<file path="config.mk">
export PLATFORM = asap7
export DESIGN_NAME = usb_tx_sched
export DESIGN_NICKNAME = d
export VERILOG_FILES = /design/src/rtl/usb_utmi_pkg.sv /design/src/rtl/usb_crc16.sv /design/src/rtl/usb_tx_sched.sv
export SDC_FILE = /design/constraint.sdc
export NUM_CORES = 1
export LEC_CHECK = 0
export ABC_AREA = 0
export BUFFER_PORTS_ARGS = -buffer_cell BUFx2_ASAP7_75t_R
export CAP_MARGIN = 20
export CORE_ASPECT_RATIO = 1.2
export CORE_UTILIZATION = 45
export CORNER = BC
export DETAILED_ROUTE_END_ITERATION = 7
export PLACE_DENSITY = 0.77
export SETUP_SLACK_MARGIN = 30.0
export SYNTH_ARGS = -nofsm -noshare
export SYNTH_HDL_FRONTEND = slang
export SYNTH_SLANG_ARGS = --single-unit
</file>
<file path="constraint.sdc">
# times in ps, capacitances in fF
create_clock -name clk -period 555 [get_ports clk]
set_clock_uncertainty 5 [all_clocks]
set_input_delay 27.75 -clock clk [delete_from_list [all_inputs] [get_ports clk]]
set_output_delay 27.75 -clock clk [all_outputs]
set_load 2 [all_outputs]
</file>
<file path="src/rtl/usb_utmi_pkg.sv">
// Shared USB UTMI transmit types: PID encodings, CRC16 constants and byte helpers.
package usb_utmi_pkg;

  typedef logic [7:0] bus8_t;

  typedef enum logic [3:0] {
    ACK   = 4'h2,
    NAK   = 4'hA,
    STALL = 4'hE,
    DATA0 = 4'h3,
    DATA1 = 4'hB
  } usb_pid_t;

  typedef enum logic [2:0] {
    ST_IDLE,
    ST_PID,
    ST_DATA,
    ST_CRC_LO,
    ST_CRC_HI,
    ST_IPG
  } tx_state_t;

  localparam logic [15:0] CRC16_POLY     = 16'h8005;
  localparam logic [15:0] CRC16_INIT     = 16'hFFFF;
  localparam logic [15:0] CRC16_RESIDUAL = 16'h800D;

  function automatic logic [15:0] reflect16(input logic [15:0] v);
    logic [15:0] r;
    for (int i = 0; i < 16; i++) r[i] = v[15-i];
    return r;
  endfunction

  // PID byte carries the check nibble in the upper half
  function automatic bus8_t pid_byte(input logic [3:0] pid);
    return {~pid, pid};
  endfunction

endpackage

</file>
<file path="src/rtl/usb_crc16.sv">
// Byte-wise USB CRC16 update, LSB-first with the reflected polynomial.
module usb_crc16
  import usb_utmi_pkg::*;
(
  input  logic [15:0] crc_in,
  input  logic [7:0]  data,
  output logic [15:0] crc_out
);

  localparam logic [15:0] POLY_REFL = reflect16(CRC16_POLY);

  logic [15:0] acc;

  always_comb begin
    acc = crc_in;
    for (int i = 0; i < 8; i++) begin
      acc = (acc[0] ^ data[i]) ? ((acc >> 1) ^ POLY_REFL) : (acc >> 1);
    end
    crc_out = acc;
  end

endmodule

</file>
<file path="src/rtl/usb_tx_sched.sv">
// Transmit scheduler: serialises handshake and data packets (PID, payload, CRC16)
// toward the UTMI transmitter and enforces an inter-packet gap.
module usb_tx_sched
  import usb_utmi_pkg::*;
#(
  parameter int unsigned IPG_CYCLES = 16
) (
  input  logic       clk,
  input  logic       rst_n,
  input  logic       hs_req,
  input  logic [3:0] hs_pid,
  output logic       hs_done,
  input  logic       dat_req,
  input  logic [3:0] dat_pid,
  input  logic       dat_zlp,
  input  logic [7:0] ep_data,
  input  logic       ep_valid,
  input  logic       ep_last,
  output logic       ep_ready,
  output logic       dat_done,
  output logic       err_underrun,
  output logic [7:0] data_in,
  output logic       tx_valid,
  input  logic       tx_ready,
  output logic       busy
);

  localparam int unsigned IPG_W     = (IPG_CYCLES == 0) ? 1 : $clog2(IPG_CYCLES + 1);
  localparam tx_state_t   GAP_STATE = (IPG_CYCLES == 0) ? ST_IDLE : ST_IPG;
  localparam logic        GAP_BUSY  = (IPG_CYCLES != 0);

  tx_state_t        state;
  logic             is_hs;
  logic             zlp;
  logic             last;
  logic [15:0]      crc;
  logic [15:0]      crc_next;
  logic [IPG_W-1:0] ipg_cnt;
  logic             pay_need;

  usb_crc16 u_crc16 (
    .crc_in  (crc),
    .data    (ep_data),
    .crc_out (crc_next)
  );

  // A payload byte is needed when the byte now on data_in is followed by payload
  assign pay_need = ((state == ST_PID) && !is_hs && !zlp) || ((state == ST_DATA) && !last);
  assign ep_ready = pay_need && tx_ready;

  always_ff @(posedge clk or negedge rst_n) begin
    if (!rst_n) begin
      state        <= ST_IDLE;
      is_hs        <= 1'b0;
      zlp          <= 1'b0;
      last         <= 1'b0;
      crc          <= CRC16_INIT;
      ipg_cnt      <= '0;
      data_in      <= 8'h00;
      tx_valid     <= 1'b0;
      busy         <= 1'b0;
      hs_done      <= 1'b0;
      dat_done     <= 1'b0;
      err_underrun <= 1'b0;
    end else begin
      hs_done      <= 1'b0;
      dat_done     <= 1'b0;
      err_underrun <= 1'b0;
      unique case (state)
        ST_IDLE: begin
          if (hs_req) begin
            is_hs    <= 1'b1;
            zlp      <= 1'b0;
            last     <= 1'b0;
            data_in  <= pid_byte(hs_pid);
            tx_valid <= 1'b1;
            busy     <= 1'b1;
            state    <= ST_PID;
          end else if (dat_req) begin
            is_hs    <= 1'b0;
            zlp      <= dat_zlp;
            last     <= 1'b0;
            crc      <= CRC16_INIT;
            data_in  <= pid_byte(dat_pid);
            tx_valid <= 1'b1;
            busy     <= 1'b1;
            state    <= ST_PID;
          end
        end
        ST_PID, ST_DATA: begin
          if (tx_ready) begin
            if ((state == ST_PID) && is_hs) begin
              hs_done  <= 1'b1;
              tx_valid <= 1'b0;
              ipg_cnt  <= IPG_W'(IPG_CYCLES);
              busy     <= GAP_BUSY;
              state    <= GAP_STATE;
            end else if (!pay_need) begin
              data_in <= ~crc[7:0];
              state   <= ST_CRC_LO;
            end else if (ep_valid) begin
              data_in <= ep_data;
              crc     <= crc_next;
              last    <= ep_last;
              state   <= ST_DATA;
            end else begin
              // Underrun: abandon the packet without CRC so the host discards it
              tx_valid     <= 1'b0;
              err_underrun <= 1'b1;
              dat_done     <= 1'b1;
              ipg_cnt      <= IPG_W'(IPG_CYCLES);
              busy         <= GAP_BUSY;
              state        <= GAP_STATE;
            end
          end
        end
        ST_CRC_LO: begin
          if (tx_ready) begin
            data_in <= ~crc[15:8];
            state   <= ST_CRC_HI;
          end
        end
        ST_CRC_HI: begin
          if (tx_ready) begin
            tx_valid <= 1'b0;
            dat_done <= 1'b1;
            ipg_cnt  <= IPG_W'(IPG_CYCLES);
            busy     <= GAP_BUSY;
            state    <= GAP_STATE;
          end
        end
        ST_IPG: begin
          if (ipg_cnt <= IPG_W'(1)) begin
            ipg_cnt <= '0;
            busy    <= 1'b0;
            state   <= ST_IDLE;
          end else begin
            ipg_cnt <= ipg_cnt - IPG_W'(1);
          end
        end
        default: begin
          tx_valid <= 1'b0;
          busy     <= 1'b0;
          state    <= ST_IDLE;
        end
      endcase
    end
  end

endmodule

</file>
-- Word level (Yosys, flattened, before mapping)
Cells that the tools add are included.
- bits in registers: 40
- bits in latches: 0
- memory bits (writable): 0
- ROM bits: 0
- input port bits: 24
- word-level logic and storage cells: 153
- memories kept: 0
- $add $sub $neg: 1
- $mul: 0
- divide/modulo/power cells: 0
- magnitude comparators: 1
- equality and inequality tests: 18
- shift operators: 0
- muxes and demuxes: 75
- bitwise logic cells: 22
- reductions and logical operators: 24
- operators with widths (cell ; count):
    16-bit two-way mux ; 14
    8-bit two-way mux ; 7
    16-bit one-hot mux with 2 select lines ; 1
    1-bit two-way mux ; 31
    5-bit two-way mux ; 6
    3-bit two-way mux ; 9
    2-bit NOT with 3-bit output ; 8
    8-bit one-hot mux with 3 select lines ; 1
    2-bit != test, second input constant ; 9
    6-bit AND reduction ; 3
    8-bit NOT ; 2
    3-bit one-hot mux with 5 select lines ; 1
    5-bit one-hot mux with 3 select lines ; 1
    7-bit AND reduction ; 2
    3-bit != test, second input constant ; 4
    5-bit AND reduction ; 2
    4-bit NOT ; 2
    1-bit XOR ; 8
    3-bit by 2-bit equality test with 1-bit output, second input constant ; 2
    3-bit equality test, second input constant ; 2
    3-bit nonzero test ; 2
    5-bit by 1-bit less-or-equal comparator with 1-bit output, second input constant ; 1
    1-bit logical AND ; 5
    1-bit one-hot mux with 5 select lines ; 1
    11 further kinds ; 17

-- Logic depth before layout (Yosys ltp)
Gate-level depths: netlist of the first run.
- depth after elaboration: 21
- depth in mapped cells: 9

-- By module
A second synthesis of the first run with hierarchy kept.
- cells, all modules: 300
- area total of the unflattened synthesis: 41.859 sq um
- modules (own cells, without submodules) (module ; times used ; cells each ; area an instance (sq um)):
    usb_tx_sched ; 1 ; 271 ; 37.558
    usb_crc16 ; 1 ; 29 ; 4.301

-- Least setup slack after synthesis of the first run
Ideal clock, no wire load.
- kind: reg-to-reg
- from: reg state[1]
- to: reg crc[0]
- library setup time: 14.7 ps
- data arrival time: 200.5 ps
- setup slack: 334.8 ps
- stages on the path, launching flop included: 10
- period minus slack after synthesis: 220.2 ps
- cell sequence: DFFASRHQNx1 -> BUFx6f -> AND4x1 -> AO21x2 -> NAND2x2 -> AO21x1 -> AO21x1 -> BUFx6f -> NAND2x1 -> OA31x2
- cells in the longest elaborated chain, start to end: 6
- elaborated cells on any way between the ends: 18
- classes of those cells: 8 x eq/ne; 1 x mux; 9 x reduce/logical
- RTL lines (item ; RTL line ; source):
    from (decl) ; usb_tx_sched.sv:32 ; tx_state_t state;
    from (signal assigned) ; usb_tx_sched.sv:53 ; state <= ST_IDLE;
    from (signal assigned) ; usb_tx_sched.sv:78 ; state <= ST_PID;
    from (signal assigned) ; usb_tx_sched.sv:87 ; state <= ST_PID;
    3-bit by 1-bit equality test with 1-bit output ; usb_tx_sched.sv:48, usb_tx_sched.sv:69, usb_tx_sched.sv:92 ;
    1-bit logical AND (2 in a row) ; usb_tx_sched.sv:48 ; assign pay_need = ((state == ST_PID) && !is_hs && !zlp) || ((state == ST_DATA) && !last);
    1-bit logical OR ; usb_tx_sched.sv:48 ;
    2-bit != test (no line) ; - ;
    7-bit AND reduction (no line) ; - ;
    to (signal assigned) ; usb_tx_sched.sv:103 ; crc <= crc_next;
    to (decl) ; usb_tx_sched.sv:36 ; logic [15:0] crc;
Several ways; a longest one is shown, not always the timed one.
A chain may end at the register's enable or synchronous reset.

-- Worst setup path after layout of the first run
- from: reg state[2]
- to: reg crc[0]
Same word-level chain as after synthesis.

==> results.cfg, run 1 <==
[finish]
layout.nets = 367
fillers = 457
layout_commonest_cell = BUFx2
drive_above_1_share_pct = 31.4
final_cell_mix = BUFx2 (44), DFFASRHQNx1 (40), TIEHIx1 (40)
n_antenna_cell = 0
syn_to_final_growth_pct = 15.7

[floorplan]
num_rows = 37
ios = 38
dieArea_um2 = 128
core_area_um2 = 84.2
die_w_um = 10.5
die_h_um = 12.2
initial_core_util_pct = 46.1

[timing]
finalSetupViolations = 0
worst_slack_ps = 241
grt_setup_unrepaired = no
post-route-period-util_pct = 56.6
maxSlewViolCount = 0
max_freq_mhz = 3190
final-hold-violation-count = 0
max_slew_margin_pct = 54.0
fin_hold_ws_ps = 3.44
tightest_slew_ps = 147
tns_ps = 0
period_minus_slack_ps = 314

[place]
gp_congestion = 0.512
hpwl_um = 555
place.port_buffers = 37
place_ws_ps = 248

[cts]
clk_pin_slew_ps = 27
worstSkewPairLatency_ps = 40
postCtsResizedCells = 0
numClockSinks = 40
htree_levels = 2
cts_setup_buffers = 0
cts_tree = built
cts_max_path_buffers = 2
cts_made_buffers = 5
clockRootBuffer = BUFx2
ctsHoldBuffers = 2

[synthesis]
synth.avg_cell_area_um2 = 0.143
synth-seq-cells = 40
syn_inst = 272
yosys.cell_types.count = 37
yosysSeqAreaShare_pct = 39.1
synth_warnings = 1
syn_area_um2 = 38.8

[detailed_routing]
viasPerCell = 6.32
drt_pass1_iterations = 3
vias = 2643
wirelength_um = 723
drt_iter0_drc = 75
ant_nets = 0
wl_per_cell_um = 1.73
drc = 0

[global_routing]
track_usage_pct = 7.25
m4_usage_pct = 1.92
grt_pass1_wl_um = 1200
grt_max_degree = 41
m3_usage_pct = 15.5
grt.busiest_layer = M3
grt-ovfl-total = 0
first_global_vias = 2558
m2_usage_pct = 15.4

[worst_hold_path]
worstHoldStart = dat_zlp
hold_path.class = primary input to flip-flop
holdPathEnd = zlp
min_path_cells = 3

[run_status]
outcome = finished, final reports clean

[critical_path]
cp_slowest_cell = DFFASRHQNx1
rrSetupSlack_ps = 241
critPathCaptureType = flip-flop
worstPathRequired_ps = 577
r2r-end = crc[0]
critPathBufInv = 0
arrival_ps = 336
path_cells = OAI21x1 > AO21x1 > NAND2x1 > OA31x2
r2r_start = state[2]
rr_worst_depth = 4
worstPathMaxFanout = 19
slowest_delay_ps = 106
critical_path.top_delay_family = compound AO/OA/AOI/OAI gates
path_class = flip-flop to flip-flop
startpoint_type = flip-flop

[power_and_ir_drop]
irDropWorstVdd_v = 0.00332
p_leak_nw = 23.7
power_density_nw_per_um2 = 17300

[run]
cap_violations = 0
-- routing by layer --
metal / up-vias / routed length (um) / part of all wire [%]
M6: 0 / 0 / 0
M5: 0 / 29 / 4.0
M2: 1455 / 261 / 36
M1: 1018 / - / -
M3: 137 / 388 / 54
M4: 33 / 44 / 6.1
M7: - / 0 / 0
-- metrics by stage --
step / power (mW) / std cells / instance area [um^2] / utilization, %
floorplan: 0.668 / 311 / 40.5 / -
global placement: 0.693 / 408 / 43.8 / 52.0
detailed placement: 0.698 / 408 / 43.8 / 52.0
CTS: 0.778 / 418 / 44.9 / 53.4
global route: 0.804 / 418 / 44.9 / 53.4
finish: 0.777 / 418 / 44.9 / 53.4
-- flip-flops by register name (all words and copies together) (netlist names) --
signal and flops:
ipg_cnt 5, err_underrun 1, last 1, tx_valid 1
state 3, crc 16, dat_done 1, data_in 8
hs_done 1, zlp 1, is_hs 1, busy 1
-- where the power goes --
part / switching, mW / internal (mW) / leakage [nW]
combinational: 0.234 / 0.229 / 18.1
sequential: 0.0598 / 0.173 / 4.82
clock: 0.0362 / 0.0446 / 0.826
-- cell type report --
| type | instances | area [um^2] | area share [%] |
|---|---|---|---|
| clock buffer | 8 | 1.01 | 2.24 |
| inverter | 33 | 1.49 | 3.31 |
| multi-input combinational | 184 | 20.5 | 45.6 |
| sequential | 40 | 15.2 | 33.8 |
| tap | 74 | 2.16 | 4.81 |
| tie | 40 | 1.75 | 3.90 |
| timing repair buffer | 39 | 2.84 | 6.33 |
-- cell families (layout without fill, tap and decap cells) --
logic type / Yosys count / count (layout) / share of synthesized area [%]
other: 1 / 40 / 0.113
and+or+nand+nor: 73 / 73 / 17.6
DFF: 40 / 40 / 39.1
buffers and inverters: 47 / 80 / 8.00
AOI/OAI and AO/OA: 89 / 89 / 25.7
xor gates and xnor gates: 22 / 22 / 9.47
-- tightest hold or removal path: cells and delay by family --
family / cells / cell delay [ps]
simple gates: 1 / 11
compound gates: 1 / 13
buf+inv: 1 / 11
-- synth_stat cells, drive strengths merged --
| library cell | instances | area (um^2) |
|---|---|---|
| DFFASRHQN | 40 | 15.2 |
| INV | 33 | 1.49 |
| AO21 | 30 | 2.64 |
| AND2 | 18 | 1.57 |
| AND3 | 18 | 1.57 |
| NAND2 | 18 | 1.69 |
| AOI21 | 17 | 1.98 |
| XNOR2 | 17 | 2.80 |
| OA21 | 15 | 1.53 |
| BUF | 14 | 1.62 |
| AOI22 | 6 | 0.875 |
| NOR2 | 6 | 0.525 |
| AO221 | 5 | 0.729 |
| XOR2 | 5 | 0.875 |
| AND4 | 4 | 0.408 |
| AO222 | 4 | 0.700 |
| AO32 | 4 | 0.467 |
| OR3 | 4 | 0.365 |
| OA211 | 3 | 0.350 |
| OAI21 | 3 | 0.350 |
| OR4 | 2 | 0.204 |
| AND5 | 1 | 0.117 |
| NAND3 | 1 | 0.292 |
| OA31 | 1 | 0.219 |
| OAI22 | 1 | 0.146 |
| OR2 | 1 | 0.0875 |
| TIEHI | 1 | 0.0437 |
-- how the worst max path moves through the flow --
stage | start | endpoint | slack [ps] | depth (start not counted)
2_1_floorplan | state[1] | crc[0] | 335 | 9
3_3_place_gp | state[2] | crc[0] | 251 | 4
3_5_place_dp | state[2] | crc[0] | 248 | 4
4_1_cts | state[2] | crc[0] | 244 | 4
5_1_grt | state[2] | crc[0] | 230 | 4
6_report | state[2] | crc[0] | 241 | 4
Note: power is estimated with default switching activity, not from simulation.
==> run 2, diff against run 1 <==
Settings changed: PLACE_DENSITY 0.77 to 0.8.
Clock period 555 ps to 285 ps, I/O delays scaled along.
==> run 2 against run 1 <==
Setup slack worse by 200 ps. Routed wire length grew 5.3%. Non-clock buffer count is 19 higher. Power up 96%. Sequential share of layout area down 0.96 points. Die area unchanged. Final area is 2.9% higher. Combinational power rose by 110%. Fmax increased by 28%. Core utilization increased by 1.6 points. Cell count rose by 4.5%.
==> results.cfg, run 2 (same netlist as run 1, synthesis figures left out) <==
[floorplan]
num_rows = 37
core_area_um2 = 84.2
dieArea_um2 = 128
die_h_um = 12.2
initial_core_util_pct = 46.1
die_w_um = 10.5
ios = 38

[power_and_ir_drop]
swShare_pct = 43.3
combPwrFrac_pct = 63.8
total_power_mw = 1.52
p_switching_uw = 658
p_seq_share_pct = 28.0
p_int_uw = 863
irDropWorstVdd_v = 0.00730
p_leak_nw = 24.9
clockPowerShare_pct = 8.2
power_density_nw_per_um2 = 32900

[detailed_routing]
drc = 0
wl_m3_um = 413
ant_nets = 0
wl_m2_um = 253
drt_iter0_drc = 115
vias = 2821
wl_m4_um = 60
drt_pass1_iterations = 4
wirelength_um = 761
wl_per_cell_um = 1.74
viasPerCell = 6.46

[global_routing]
first_global_vias = 2623
track_usage_pct = 7.53
grt_pass1_wl_um = 1240
grt_max_degree = 41
grt-ovfl-total = 0

[finish]
n_antenna_cell = 0
layout_commonest_cell = BUFx2
syn_to_final_growth_pct = 19.1
reg.largest.list = crc x16, data_in x8, ipg_cnt x5
fillers = 448
layout.nets = 386
regMostFlops = crc
final_util_pct = 54.9
largest_reg_flops = 16
multiInputGateArea_um2 = 20.5
drive_above_1_share_pct = 35.0
final-seq-area_um2 = 15.2
final_cell_mix = BUFx2 (55), DFFASRHQNx1 (40), TIEHIx1 (40)

[critical_path]
r2r-end = data_in[2]
critPathCaptureType = flip-flop
rr_worst_depth = 6
startpoint_type = flip-flop
r2r_start = state[0]
worstPathRequired_ps = 307
arrival_ps = 267
rrSetupSlack_ps = 40
worstPathMaxFanout = 16
path_class = flip-flop to flip-flop

[worst_hold_path]
worstHoldStart = tx_ready
holdPathEnd = dat_done
hold_path.class = primary input to flip-flop
min_path_cells = 3

[cts]
cts_max_path_buffers = 2
htree_levels = 2
cts_tree = built
cts_made_buffers = 5
worstSkewPairLatency_ps = 42
clk_pin_slew_ps = 28
clockRootBuffer = BUFx2
numClockSinks = 40

[timing]
grt_setup_unrepaired = no
period_minus_slack_ps = 245
max_freq_mhz = 4080
post-route-period-util_pct = 86.1
maxSlewViolCount = 0
tns_ps = 0
worst_slack_ps = 39.7
max_slew_margin_pct = 50.5
final-hold-violation-count = 0
finalSetupViolations = 0
tightest_slew_ps = 158

[run_status]
outcome = finished, final reports clean

[run]
cap_violations = 0

[place]
place_ws_ps = 33.1
hpwl_um = 583
gp_congestion = 0.547
place.port_buffers = 37
-- run 2: changes by cell type in the layout (fill, tap and decap cells not counted), sizes merged --
cell and delta:
BUF +18, INV +1
-- run 2: per-layer routing --
layer | up-vias | global-route usage, % | share of wire (%)
M4 | 30 | 1.73 | 7.9
M5 | 0 | 2.96 | 4.5
M1 | 1057 | - | -
M2 | 1558 | 16.0 | 33
M3 | 176 | 16.1 | 54
M7 | - | 0 | 0
M6 | 0 | 0 | 0
-- run 2: worst max path at each step --
stage / from / to / slack (ps)
2_1_floorplan: state[1] / crc[0] / 65
3_3_place_gp: state[1] / data_in[2] / 37
3_5_place_dp: state[1] / data_in[2] / 33
4_1_cts: state[0] / data_in[2] / 39
5_1_grt: state[0] / data_in[2] / 32
6_report: state[0] / data_in[2] / 40
-- run 2: critical path: stages, from the launching register on --
cell and delay [ps]:
DFFASRHQNx1 56, INVx1 22, AND4x1 30, OAI21x1 23, OA21x2 33, NAND3x2 32, OA21x2 26
-- run 2: layout make-up --
type,count,area share [%]
clock inverter,1,0.158
inverter,33,3.22
multi-input combinational,184,44.4
timing repair buffer,58,9.56
tie,40,3.79
tap,74,4.67
sequential,40,32.8
clock buffer,7,1.45
-- run 2: metrics by stage --
stage | cells | area [um^2] | hold WS [ps]
after floorplan | 311 | 40.5 | -16.5
after global routing | 437 | 46.2 | 1.00
after detailed placement | 413 | 44.2 | 25.7
final | 437 | 46.2 | 3.78
after CTS | 434 | 46.0 | 0.0532
after global placement | 413 | 44.2 | 25.5
-- run 2: power by group through the flow --
stage | Combinational (mW) | Sequential [mW] | Clock (mW)
floorplan | 0.886 | 0.415 | 0
global placement | 0.930 | 0.435 | 0
detailed placement | 0.941 | 0.437 | 0
CTS | 0.963 | 0.426 | 0.126
global route | 1.01 | 0.431 | 0.133
finish | 0.970 | 0.426 | 0.125
-- run 2: what timing repair did --
action	4_1_cts	5_1_grt
endpoints found under the setup margin	8	5
setup buffers	3	1
hold buffers	10	2
resized for setup	0	0
endpoints found under the hold margin	30	3
==> run 3, diff against run 2 <==
Settings changed: CORE_MARGIN from default to 1, CTS_BUF_LIST from default to BUFx4_ASAP7_75t_R, MAX_ROUTING_LAYER from default to M5.
==> run 3 against run 2 <==
Critical path depth unchanged. Fmax up 2.5%. Setup slack better by 6.0 ps. Critical endpoint is now data_in[1]. Non-clock buffer count fell by 1. Highest routed layer unchanged. Sequential power is essentially flat.
==> results.cfg, run 3 (same netlist as run 1, synthesis figures left out) <==
[power_and_ir_drop]
irDropWorstVdd_v = 0.00759
power_density_nw_per_um2 = 32700
p_leak_nw = 24.7
total_power_mw = 1.50

[detailed_routing]
drt_iter0_drc = 87
drt_pass1_iterations = 4
drc = 0
wl_per_cell_um = 1.72
wirelength_um = 747
wl_m2_um = 256
vias = 2795
wl_m4_um = 54
wl_m3_um = 407
ant_nets = 0
viasPerCell = 6.43

[critical_path]
r2r_start = state[1]
rr_worst_depth = 6
critPathCaptureType = flip-flop
path_cells = BUFx3 > AND4x1 > OAI21x1 > OA21x2 > NAND3x2 > OA21x2
worstPathRequired_ps = 310
slowest_delay_ps = 56
r2r-end = data_in[1]
path_class = flip-flop to flip-flop
startpoint_type = flip-flop
cp-endpoint = data_in[1]
cp_slowest_cell = DFFASRHQNx1
cp-startpoint = state[1]
crit_top_cell = OA21x2
arrival_ps = 264
worstPathMaxFanout = 16
rrSetupSlack_ps = 46

[timing]
maxSlewViolCount = 0
grt_setup_unrepaired = no
final-hold-violation-count = 0
tightest_slew_ps = 154
max_freq_mhz = 4180
tns_ps = 0
finalSetupViolations = 0
period_minus_slack_ps = 239
worst_slack_ps = 45.6
max_slew_margin_pct = 51.8
post-route-period-util_pct = 84.0

[finish]
layout_commonest_cell = BUFx2
final-seq-area_um2 = 15.2
final_cell_mix = BUFx2 (48), DFFASRHQNx1 (40), TIEHIx1 (40)
instances_no_fill = 435
fillers = 451
syn_to_final_growth_pct = 18.4
multiInputGateArea_um2 = 20.5
layout.nets = 385
drive_above_1_share_pct = 34.6
reg.largest.list = crc x16, data_in x8, ipg_cnt x5
regMostFlops = crc
final_cell_area_um2 = 46.0
n_antenna_cell = 0
largest_reg_flops = 16

[worst_hold_path]
hold_path.class = primary input to flip-flop
min_path_cells = 3

[place]
gp_congestion = 0.577
hpwl_um = 569
postPlaceCellArea_um2 = 44.2
place_ws_ps = 31.3
place.port_buffers = 37
dp_cells = 413

[run]
cap_violations = 0

[cts]
worstSkewPairLatency_ps = 42
cts_max_path_buffers = 2
cts_made_buffers = 5
clk_pin_slew_ps = 17
clockRootBuffer = BUFx4
numClockSinks = 40
cts_tree = built
htree_levels = 2

[floorplan]
die_w_um = 10.5
core_area_um2 = 84.2
ios = 38
num_rows = 37
die_h_um = 12.2
dieArea_um2 = 128
initial_core_util_pct = 46.1

[global_routing]
grt_max_degree = 41
track_usage_pct = 9.67
first_global_vias = 2651
grt_pass1_wl_um = 1240
grt-ovfl-total = 0

[run_status]
outcome = finished, final reports clean
==> run 3: final cells by class <==
type | count | share of cell area (%)
Multi-Input combinational cell | 184 | 44.6
Sequential cell | 40 | 33.0
Timing Repair Buffer | 57 | 9.32
Tap cell | 74 | 4.69
Tie cell | 40 | 3.81
Inverter | 33 | 3.24
Clock buffer | 5 | 1.11
Clock inverter | 2 | 0.254
==> run 3: per-layer routing <==
metal / part of all wire (%) / up-vias / global-route usage, %
M7: 0 / - / -
M6: 0 / 0 / -
M5: 3.7 / 0 / 2.53
M4: 7.2 / 28 / 1.61
M3: 54 / 171 / 16.2
M2: 34 / 1542 / 15.7
M1: - / 1054 / -
==> run 3: worst max-delay path, delay by kind of cell, from the launching register on <==
family / cells / cell delay (ps)
DFF: 1 / 56
and+or+nand+nor: 2 / 58
AOI/OAI and AO/OA: 3 / 82
buffers and inverters: 1 / 21
==> run 3: per-stage QoR <==
stage	hold slack, ps	util [%]
floorplan	-16.5	-
global placement	25.5	52.5
detailed placement	26.3	52.5
CTS	1.59	54.6
global route	2.56	54.6
finish	2.56	54.6
==> run 3: power by group <==
part           switching, mW  total, mW  internal [mW]  leakage, nW
Sequential            0.0861      0.423          0.337         4.82
Clock                 0.0698      0.114         0.0445        0.446
Combinational          0.496      0.965          0.469         19.4
Total                  0.652       1.50          0.851         24.7
==> run 3: what timing repair did <==
action                                  4_1_cts  5_1_grt
hold buffers                                 11        0
hold endpoints to repair                     30        0
setup buffers                                 4        0
endpoints found under the setup margin        9        0
resized for setup                             0        0
==> run 3: worst min path at each step <==
stage          startpoint       end
6_report           hs_req     is_hs
5_1_grt          ep_valid  state[2]
4_1_cts          tx_ready  dat_done
3_5_place_dp      ep_last      last
3_3_place_gp      ep_last      last
2_1_floorplan       rst_n    crc[0]
